==> src/rtl/fp_add_result_stage.sv <==
// Result stage after the combinational FP adder: repairs special cases, raises status flags
// and buffers {result, flags} in a small FIFO with valid/ready handshakes.
module fp_add_result_stage #(
  parameter int unsigned DEPTH = 2,
  parameter int unsigned CNT_W = 16
) (
  input  logic             clk,
  input  logic             reset,
  input  logic             in_valid,
  output logic             in_ready,
  input  logic [31:0]      a,
  input  logic [31:0]      b,
  input  logic [31:0]      raw_sum,
  output logic             out_valid,
  input  logic             out_ready,
  output logic [31:0]      out_result,
  output logic [3:0]       out_flags,
  output logic [CNT_W-1:0] op_count
);

  localparam int unsigned AW = (DEPTH > 1) ? $clog2(DEPTH) : 1;
  localparam logic [AW:0] FullCnt = (AW+1)'(DEPTH);

  logic [AW-1:0]    wr_ptr_q, rd_ptr_q;
  logic [AW:0]      count_q;
  logic [CNT_W-1:0] op_count_q;
  logic [35:0]      mem_q [DEPTH];

  logic        push, pop;
  logic [31:0] fix_result;
  logic [3:0]  fix_flags;

  logic       sa, sb;
  logic [7:0] ea, eb, es, max_e;
  logic [22:0] ma, mb;
  logic       a_nan, b_nan, a_inf, b_inf;

  assign sa = a[31];
  assign sb = b[31];
  assign ea = a[30:23];
  assign eb = b[30:23];
  assign es = raw_sum[30:23];
  assign ma = a[22:0];
  assign mb = b[22:0];
  assign max_e = (ea > eb) ? ea : eb;
  assign a_nan = (ea == 8'hFF) && (ma != '0);
  assign b_nan = (eb == 8'hFF) && (mb != '0);
  assign a_inf = (ea == 8'hFF) && (ma == '0);
  assign b_inf = (eb == 8'hFF) && (mb == '0);

  // Flags are {invalid, overflow, underflow, zero}; first matching rule wins.
  always_comb begin
    fix_result = raw_sum;
    fix_flags  = 4'b0000;
    if (a_nan || b_nan) begin
      fix_result = 32'h7FC0_0000;
      fix_flags  = 4'b1000;
    end else if (a_inf && b_inf && (sa != sb)) begin
      fix_result = 32'h7FC0_0000;
      fix_flags  = 4'b1000;
    end else if (a_inf) begin
      fix_result = a;
    end else if (b_inf) begin
      fix_result = b;
    end else if ((ea == 8'h00) && (eb == 8'h00)) begin
      fix_result = {sa & sb, 31'b0};
      fix_flags  = 4'b0001;
    end else if (ea == 8'h00) begin
      fix_result = b;
    end else if (eb == 8'h00) begin
      fix_result = a;
    end else if ((ea == eb) && (ma == mb) && (sa != sb)) begin
      fix_result = 32'h0000_0000;
      fix_flags  = 4'b0001;
    end else if ((sa != sb) && (es > max_e)) begin
      // Effective subtraction cannot grow the exponent: the adder lost a cancellation.
      fix_result = {raw_sum[31], 31'b0};
      fix_flags  = 4'b0011;
    end else if (es == 8'h00) begin
      fix_result = {raw_sum[31], 31'b0};
      fix_flags  = 4'b0011;
    end else if (es == 8'hFF) begin
      fix_result = {raw_sum[31], 8'hFF, 23'b0};
      fix_flags  = 4'b0100;
    end
  end

  assign in_ready  = (count_q != FullCnt);
  assign out_valid = (count_q != '0);
  assign push      = in_valid & in_ready;
  assign pop       = out_valid & out_ready;

  always_ff @(posedge clk or negedge reset) begin
    if (!reset) begin
      wr_ptr_q   <= '0;
      rd_ptr_q   <= '0;
      count_q    <= '0;
      op_count_q <= '0;
    end else begin
      if (push) begin
        wr_ptr_q   <= wr_ptr_q + AW'(1);
        op_count_q <= op_count_q + CNT_W'(1);
      end
      if (pop) begin
        rd_ptr_q <= rd_ptr_q + AW'(1);
      end
      if (push && !pop) begin
        count_q <= count_q + (AW+1)'(1);
      end else if (pop && !push) begin
        count_q <= count_q - (AW+1)'(1);
      end
    end
  end

  // Storage needs no reset: the head is masked to zero whenever the FIFO is empty.
  always_ff @(posedge clk) begin
    if (push) begin
      mem_q[wr_ptr_q] <= {fix_result, fix_flags};
    end
  end

  assign out_result = out_valid ? mem_q[rd_ptr_q][35:4] : 32'h0;
  assign out_flags  = out_valid ? mem_q[rd_ptr_q][3:0] : 4'h0;
  assign op_count   = op_count_q;

endmodule

==> config.mk <==
export PLATFORM = ihp-sg13g2
export DESIGN_NAME = fp_add_result_stage
export DESIGN_NICKNAME = d
export VERILOG_FILES = /design/src/rtl/fp_add_result_stage.sv
export SDC_FILE = /design/constraint.sdc
export NUM_CORES = 1
export LEC_CHECK = 0
export ABC_AREA = 1
export BUFFER_PORTS_ARGS = -buffer_cell sg13g2_buf_4
export CAP_MARGIN = 15
export CORE_MARGIN = 20
export CORE_UTILIZATION = 40
export DETAILED_ROUTE_END_ITERATION = 8
export PLACE_DENSITY = 0.6
export SYNTH_ARGS = -nofsm -noshare
export SYNTH_HDL_FRONTEND = slang
export SYNTH_SLANG_ARGS = --single-unit
==> constraint.sdc <==
create_clock -name clk -period 5.9 [get_ports clk]
set_clock_uncertainty 0.1 [all_clocks]
set_input_delay 1.18 -clock clk [delete_from_list [all_inputs] [get_ports clk]]
set_output_delay 1.18 -clock clk [all_outputs]
set_load 0.1 [all_outputs]
==> impl_results.md, run 1 <==
* Status: complete, but fails checks
* Failing checks: fanout limit
* Dpl ws at 2.32 ns
* Port bufs at 153
* CP dominant cell by count: nand2_1
* TritonCTS clock tree: built
* WL/cell at 26.0 um
* Latest clock arrival within the worst-skew pair at 0.30 ns
* N_diodes at 0
* WP data arrival at 3.37 ns
* Synth Register Bits at 92
* Synth Instances at 924
* Area added between synthesis and finish at 29.4%
* GRT overflow at 0
* Metal3 Routed Length at 13.7 mm
* Critical Path Sink Type: flop
* Vias per cell at 5.62
* Post-Layout Cell Count at 1187
* Critical path, cell by cell: buf_4 -> inv_1 -> nand2_1 -> nand2_1 -> inv_2 -> nand2_1 -> nor2_2 -> nand3_1 -> nand2_2 -> nand2_1 -> nand3_1 -> nor2b_2 -> nand2_1 -> nor2_2 -> a21oi_1 -> nand2_2 -> buf_1 -> buf_1 -> nand4_1 -> nand2_1 -> nand3_1 -> nand2_1
* Post-CTS sizing at 0
* Post-route worst setup slack at 2.61 ns
* Synth Area per Inst at 12.7 um^2
* Design area at 15200 um^2
* Routability cong. at 0.549
* Commonest non-fill, non-tap cells in the layout: 228 x nand2_1, 153 x buf_4, 111 x inv_1, 105 x a21oi_1, 92 x dfrbpq_1
* Min-Delay Path Class: reg -> reg
* DRT iter0 DRCs at 321
* Die H at 211 um
* Commonest non-fill, non-tap cell in the layout: nand2_1
* Final worst path period share at 55.8%
* Worst EP required at 5.98 ns
* Core area at 28400 um^2
* Leak Pwr at 0.907 uW
* FMAX at 0.304 GHz
* Crit start category: primary input
* Vias in the first global route at 6778
* Syn Std Cell Area at 11700 um^2
* Placed Instances at 1166
* Seq/Total Area, Yosys at 38.5%
* WL Metal4 at 1.14 mm
* CTS Buf Count at 17
* DP Area at 14400 um^2
* Tmin final at 3.29 ns
* Setup-failing EPs final at 0
* Setup TNS at 0 ns
* Final max-slew violation count at 0
* PD cells at 234 nW/um^2
* N_taps at 0
* Drt drc at 0
* Final hold vios at 0
* Crit path largest cell delay at 0.28 ns
* Largest net degree at the start of global routing at 17
* Cell variety after synth at 34
* Routed via count at 6676
* Clock Tree Root: buf_8
* Yosys warning total at 1
* Drt total wl at 30.8 mm
* Worst-margin pin slew at 0.426 ns
* GRT Overall Usage at 9.23%
* Initial core utilization at 41.2%
* VDD IR max at 7.62 mV
* Antenna viol nets, final at 0
* HPWL after DPL at 26.0 mm
* Num ports at 154
* Initial antenna violation count at 0
* Relative slew margins at 83.0%
* Share of post-route cells with drive strength above 1 at 16.8%
* First-pass GRT wire length at 46.2 mm
* Drt pass-1 iters at 4
* Reg clk slew, reported paths at 0.03 ns
* DIE WIDTH at 211 um
* CP Class: in -> reg
* Metal2 WL at 16.0 mm
* Slowest CP cell: nand3_1
* Row count at 44
* Hold_buf cts at 0
* Max-cap viol count at 0
* Die area at 44600 um^2
* Worst-case clock buffer depth at 2
* Htree depth at 4
* Clk sinks at 92
* Nets at 1285
* Critical Path Fanout Max at 8
* Max-fanout violation count at 1
* RSZ-0062 raised after global routing: no
* Setup bufs post-CTS at 0
## worst max-delay path: cells and delay by family
kind | cells | cell delay (ns)
buf+inv | 5 | 0.53
simple gates | 16 | 1.57
compound gates | 1 | 0.08
## area by class of cell
type / count / area (um^2)
Clock buffer: 17 / 749
Clock inverter: 4 / 21.8
Fill cell: 1753 / 13300
Inverter: 111 / 615
Multi-Input combinational cell: 669 / 6020
Sequential cell: 92 / 4510
Tie cell: 72 / 523
Timing Repair Buffer: 222 / 2720
## per-stage QoR
step	total power (uW)	hold WS [ns]	util, %
finish	3540	0.180	53.3
global route	3710	0.199	53.3
CTS	3580	0.186	53.3
detailed placement	2960	0.178	50.6
global placement	2950	0.173	50.6
floorplan	2480	0.169	-
## sequential cells by signal (all words and copies together) (netlist names)
register,flops
wr_ptr_q,1
op_count,16
count_q,2
rd_ptr_q,1
mem_q,72
## synthesized netlist by cell type, drive strengths merged
master | number | area share (%)
nand2 | 245 | 16
inv | 111 | 5.3
a21oi | 105 | 8.1
dfrbpq | 92 | 38
nand3 | 73 | 5.7
buf | 48 | 4.4
o21ai | 48 | 3.7
nor2 | 42 | 2.7
nor2b | 35 | 2.8
nand4 | 34 | 3.2
xnor2 | 23 | 2.9
nor4 | 20 | 1.9
xor2 | 19 | 2.4
a221oi | 6 | 0.74
and2 | 5 | 0.40
nor3 | 5 | 0.45
dlygate4sd2 | 3 | 0.37
nand2b | 3 | 0.23
a22oi | 2 | 0.19
a21o | 1 | 0.11
and3 | 1 | 0.11
or2 | 1 | 0.077
or4 | 1 | 0.12
tiehi | 1 | 0.062
## routing by layer
metal | GRT usage (%) | share of wire [%] | vias up
Metal3 | 14.7 | 44 | 153
Metal1 | - | - | 3541
Metal4 | 0.575 | 3.7 | 0
Metal2 | 22.6 | 52 | 2982
Metal5 | 0 | 0 | -
## where the power goes
group          switching [uW]  total (uW)  internal [uW]
Clock                     196         605            408
Combinational            1190        1640            451
Sequential               92.2        1300           1210
## final timing paths
check | to | cells after the start | slack [ns] | startpoint
worst max-delay path | mem_q[1][25]$_DFFE_PP_ | 22 | 2.61 | b[28]
worst min-delay path | op_count[15]$_DFFE_PN0P_ | 1 | 0.18 | op_count[15]$_DFFE_PN0P_
worst max register to register | mem_q[1][21]$_DFFE_PP_ | 10 | 3.81 | count_q[0]$_DFFE_PN0P_
worst min register to register | op_count[15]$_DFFE_PN0P_ | 1 | 0.18 | op_count[15]$_DFFE_PN0P_
max in group asynchronous | count_q[1]$_DFFE_PN0P_ | 2 | 4.38 | reset
min in group asynchronous | op_count[9]$_DFFE_PN0P_ | 1 | 0.99 | reset
## cells by family after synthesis
kind of cell / count (synthesis) / synth area share [%]
buffers and inverters: 162 / 10.1
AO/OA/AOI/OAI: 162 / 12.9
XOR/XNOR: 42 / 5.21
flip-flops: 92 / 38.5
other: 1 / 0.0620
AND/OR/NAND/NOR: 465 / 33.3
Power figures use the tool's default switching activity.
==> inputs of run 2 (changes only) <==
--- a/config.mk
+++ b/config.mk
@@ -11,7 +11,7 @@
 export CORE_MARGIN = 20
 export CORE_UTILIZATION = 40
 export DETAILED_ROUTE_END_ITERATION = 8
-export PLACE_DENSITY = 0.6
+export PLACE_DENSITY = 0.63
 export SYNTH_ARGS = -nofsm -noshare
 export SYNTH_HDL_FRONTEND = slang
 export SYNTH_SLANG_ARGS = --single-unit
==> constraint.sdc (replaced) <==
create_clock -name clk -period 2.78 [get_ports clk]
set_clock_uncertainty 0.1 [all_clocks]
set_input_delay 0.556 -clock clk [delete_from_list [all_inputs] [get_ports clk]]
set_output_delay 0.556 -clock clk [all_outputs]
set_load 0.1 [all_outputs]
==> impl_results.md, run 2 (synthesis results as in run 1) <==
* Vias in the first global route at 6778
* Crit start category: primary input
* Placed Instances at 1174
* GRT Overall Usage at 9.15%
* Antenna viol nets, final at 0
* Drt pass-1 iters at 4
* Multi-input gate area at 6020 um^2
* DRT iter0 DRCs at 335
* Drt drc at 0
* Drt total wl at 30.2 mm
* Core area at 28400 um^2
* HP Start: op_count[15]$_DFFE_PN0P_
* Max-fanout violation count at 1
* Status: complete, but fails checks
* Slowest CP cell: buf_1
* Reg clk slew, reported paths at 0.03 ns
* VDD IR max at 8.28 mV
* Htree depth at 4
* Die H at 211 um
* Num ports at 154
* Reg area at 4510 um^2
* N_diodes at 0
* Latest clock arrival within the worst-skew pair at 0.30 ns
* Min-Delay Path Class: reg -> reg
* Final worst path period share at 86.3%
* Critical path, cell by cell: buf_4 -> inv_1 -> nand2_1 -> nand2_1 -> inv_2 -> nand2_1 -> nor2_2 -> nand3_1 -> buf_1 -> nand3_1 -> nand2_1 -> xnor2_1 -> nand3_1 -> nor2b_1 -> a21oi_1 -> nand2_2 -> buf_1 -> nand4_1 -> nand2_1 -> nand3_1 -> nand2_1
* N_taps at 0
* FF-to-FF Start: op_count[0]$_DFFE_PN0P_
* WP data arrival at 2.48 ns
* Final max-slew violation count at 0
* Commonest non-fill, non-tap cells in the layout: 228 x nand2_1, 153 x buf_4, 111 x inv_1, 105 x a21oi_1, 92 x dfrbpq_1
* Largest register FFs at 72
* Setup-failing EPs final at 0
* Area added between synthesis and finish at 30.1%
* Leak Pwr at 0.910 uW
* First-pass GRT wire length at 45.6 mm
* Worst-margin pin slew at 0.313 ns
* CP dominant cell by count: nand2_1
* HPWL after DPL at 25.7 mm
* Row count at 44
* Nets at 1293
* Routed via count at 6744
* CTS Buf Count at 17
* Commonest non-fill, non-tap cell in the layout: nand2_1
* Setup TNS at 0 ns
* WL/cell at 25.2 um
* Worst setup path endpoint: mem_q[1][22]$_DFFE_PP_
* Worst setup path start: b[28]
* Share of post-route cells with drive strength above 1 at 16.7%
* PD cells at 493 nW/um^2
* Clk sinks at 92
* Die area at 44600 um^2
* Failing checks: fanout limit
* FF-to-FF setup slack at 0.85 ns
* Post-Layout Cell Count at 1195
* Initial core utilization at 41.2%
* Initial antenna violation count at 0
* Post-CTS sizing at 0
* Crit path largest cell delay at 0.18 ns
* R2R depth at 14
* Biggest register: mem_q
* FMAX at 0.417 GHz
* Relative slew margins at 87.5%
* Final hold vios at 0
* TritonCTS clock tree: built
* Critical Path Fanout Max at 8
* R2R Path End: op_count[15]$_DFFE_PN0P_
* RSZ-0062 raised after global routing: no
* Clock Tree Root: buf_8
* Worst EP required at 2.86 ns
* CP Class: in -> reg
* Critical Path Sink Type: flop
* Worst-case clock buffer depth at 2
* Setup bufs post-CTS at 0
* Hold_buf cts at 0
* Largest net degree at the start of global routing at 17
* GRT overflow at 0
* Tmin final at 2.40 ns
* Routability cong. at 0.563
* DIE WIDTH at 211 um
* Fill cells at 1690
* Port bufs at 153
* Max-cap viol count at 0
* Vias per cell at 5.64
-- run 2: cell count changes in the layout (fill, tap and decap cells not counted), sizes merged --
cell  change
buf       +8
-- run 2: worst min-delay path by stage --
stage | end | slack [ns] | cells past startpoint
5_1_grt | op_count[15]$_DFFE_PN0P_ | 0.20 | 1
6_report | op_count[15]$_DFFE_PN0P_ | 0.18 | 1
2_1_floorplan | mem_q[1][3]$_DFFE_PP_ | 0.17 | 2
3_5_place_dp | op_count[15]$_DFFE_PN0P_ | 0.18 | 1
3_3_place_gp | op_count[15]$_DFFE_PN0P_ | 0.18 | 1
4_1_cts | op_count[15]$_DFFE_PN0P_ | 0.18 | 1
-- run 2: metal layers --
metal	wire length, um	part of all wire (%)	track usage, %	up-vias
Metal5	4	0.013	0	-
Metal4	966	3.2	0.0992	2
Metal2	16000	53	22.9	3011
Metal3	13200	44	14.5	161
Metal1	-	-	-	3570
-- run 2: through the flow --
stage / setup slack, ns / hold slack, ns / total power, uW / instance area, um^2 / utilization (%)
detailed placement: 0.121 / 0.175 / 6280 / 14500 / 50.9
global route: 0.202 / 0.202 / 7890 / 15200 / 53.6
global placement: 0.175 / 0.177 / 6260 / 14500 / 50.9
finish: 0.381 / 0.181 / 7510 / 15200 / 53.6
CTS: 0.447 / 0.183 / 7580 / 15200 / 53.6
floorplan: 0.549 / 0.169 / 5270 / 12200 / -
-- run 2: area by class of cell --
class,instances,share of cell area [%]
tie cells,72,3.43
inverters,111,4.04
repair buffers,230,18.4
flip-flops and latches,92,29.6
multi-input cells,669,39.5
clock inverters,4,0.143
clock buffers,17,4.92
-- run 2: report_power, final --
group | total [uW] | switching, uW | internal [uW]
logic | 3470 | 2510 | 964
registers | 2760 | 200 | 2560
clock network | 1280 | 410 | 865
total | 7510 | 3120 | 4390
-- run 2: worst max-delay path: cells and delay by family --
family | cells | cell delay [ns]
and+or+nand+nor | 14 | 1.21
AOI/OAI and AO/OA | 1 | 0.08
xor gates and xnor gates | 1 | 0.10
buffers and inverters | 5 | 0.52
==> inputs of run 3 (changes only) <==
--- a/config.mk
+++ b/config.mk
@@ -9,9 +9,10 @@
 export BUFFER_PORTS_ARGS = -buffer_cell sg13g2_buf_4
 export CAP_MARGIN = 15
 export CORE_MARGIN = 20
-export CORE_UTILIZATION = 40
+export CORE_UTILIZATION = 30
 export DETAILED_ROUTE_END_ITERATION = 8
-export PLACE_DENSITY = 0.63
+export PLACE_DENSITY = 0.49
+export SKIP_LAST_GASP = 1
 export SYNTH_ARGS = -nofsm -noshare
 export SYNTH_HDL_FRONTEND = slang
 export SYNTH_SLANG_ARGS = --single-unit
==> impl_results.md, run 3 (synthesis results as in run 1) <==
* Status: complete, but fails checks
* Failing checks: fanout limit
* Metal3 Routed Length at 14.6 mm
* Hold_buf cts at 0
* Initial core utilization at 30.8%
* RSZ-0062 raised after global routing: no
* Worst-margin pin slew at 0.452 ns
* Min-Delay Path Class: reg -> reg
* Sequential share of power at 36.7%
* Critical path, cell by cell: buf_4 -> xnor2_1 -> nand3_1 -> nor2_2 -> nand3_1 -> buf_1 -> nand3_1 -> nand2_1 -> a22oi_1 -> nand2_1 -> nor2_2 -> a21oi_1 -> nand2_2 -> buf_1 -> nand4_1 -> nand2_1 -> nand3_1 -> nand2_1
* DRT iter0 DRCs at 361
* Setup bufs post-CTS at 0
* Reg clk slew, reported paths at 0.03 ns
* Clock Tree Root: buf_8
* CTS Buf Count at 17
* Drt total wl at 32.4 mm
* Worst EP required at 2.86 ns
* PD cells at 494 nW/um^2
* Net Sw Frac at 41.6%
* WL/cell at 27.2 um
* GRT Overall Usage at 7.69%
* Row count at 51
* Port bufs at 153
* Routed via count at 6560
* Drt drc at 0
* Leak Pwr at 1.49 uW
* Net Sw Power at 3130 uW
* VDD IR max at 33.2 mV
* Die area at 56400 um^2
* Relative slew margins at 82.0%
* Initial antenna violation count at 0
* Final worst path period share at 84.2%
* Die H at 238 um
* Largest register FFs at 72
* Clock Power Share at 17.1%
* Critical Path Fanout Max at 8
* CP Class: in -> reg
* Vias in the first global route at 6840
* Htree depth at 4
* Setup TNS at 0 ns
* Crit path largest cell delay at 0.17 ns
* Crit start category: primary input
* Combinational Power Share at 46.2%
* Share of post-route cells with drive strength above 1 at 17.1%
* N_taps at 0
* Clk sinks at 92
* Nets at 1291
* Drt pass-1 iters at 4
* Commonest non-fill, non-tap cells in the layout: 228 x nand2_1, 155 x buf_4, 111 x inv_1, 105 x a21oi_1, 92 x dfrbpq_1
* Vias per cell at 5.50
* Routability cong. at 0.535
* WP data arrival at 2.42 ns
* Dpl ws at 0.146 ns
* Worst-case clock buffer depth at 2
* TritonCTS clock tree: built
* Cell-internal power at 4390 uW
* Core area at 38000 um^2
* Slowest CP cell: buf_1
* Post-route worst setup slack at 0.440 ns
* Area added between synthesis and finish at 30.0%
* Final max-slew violation count at 0
* Biggest register: mem_q
* Commonest non-fill, non-tap cell in the layout: nand2_1
* DIE WIDTH at 238 um
* Num ports at 154
* Final hold vios at 0
* Antenna viol nets, final at 0
* Tmin final at 2.34 ns
* First-pass GRT wire length at 48.0 mm
* HPWL after DPL at 27.7 mm
* Max-fanout violation count at 1
* Latest clock arrival within the worst-skew pair at 0.30 ns
* Post-CTS sizing at 0
* Critical Path Sink Type: flop
* Setup-failing EPs final at 0
* Metal2 WL at 17.0 mm
* WL Metal4 at 855 um
* Max-cap viol count at 0
* FMAX at 0.427 GHz
* Largest net degree at the start of global routing at 17
* N_diodes at 0
* GRT overflow at 0
run 3: cell types whose count changed in the layout (fill, tap and decap cells not counted):
cell   delta
buf_1     -6
buf_2     +3
buf_4     +2
buf_8     -1
run 3: final timing paths:
path                                          start                  endpoint  slack (ns)  depth (start not counted)
max in group asynchronous                     reset   op_count[0]$_DFFE_PN0P_        1.69                          3
min reg2reg                op_count[10]$_DFFE_PN0P_  op_count[10]$_DFFE_PN0P_        0.19                          1
min                        op_count[10]$_DFFE_PN0P_  op_count[10]$_DFFE_PN0P_        0.19                          1
max reg2reg                 op_count[1]$_DFFE_PN0P_  op_count[15]$_DFFE_PN0P_        0.76                         14
max                                           b[30]    mem_q[0][24]$_DFFE_PP_        0.44                         18
min in group asynchronous                     reset  op_count[13]$_DFFE_PN0P_        0.37                          1
run 3: area by class of cell:
cell class	instances	area (um^2)
fill	2533	22800
multi-input combinational	669	6020
sequential	92	4510
timing repair buffer	228	2790
clock buffer	17	749
inverter	111	615
tie	72	523
clock inverter	4	21.8
run 3: layer usage:
layer / part of all wire [%] / GRT usage [%]
Metal4: 2.6 / 0.179
Metal2: 52 / 18.7
Metal3: 45 / 12.5
Metal5: 0 / 0
run 3: power by group through the flow:
stage	sequential (uW)	clock, uW	combinational, uW
finish	2760	1290	3480
global route	2810	1370	3760
CTS	2760	1320	3540
detailed placement	2780	0	3530
global placement	2780	0	3520
floorplan	2910	0	2360
run 3: worst max-delay path: cells and delay by family:
family	cells	cell delay, ns
XOR/XNOR	1	0.10
AO/OA/AOI/OAI	2	0.18
AND/OR/NAND/NOR	12	1.22
buffers and inverters	3	0.39
run 3: through the flow:
stage	util (%)	total power (uW)	hold WS [ns]	instance area (um^2)	cells
2_1_floorplan	-	5270	0.169	12200	995
3_3_place_gp	38.0	6300	0.180	14400	1172
3_5_place_dp	38.0	6310	0.176	14400	1172
4_1_cts	40.0	7620	0.193	15200	1193
5_1_grt	40.0	7930	0.199	15200	1193
6_report	40.0	7520	0.186	15200	1193
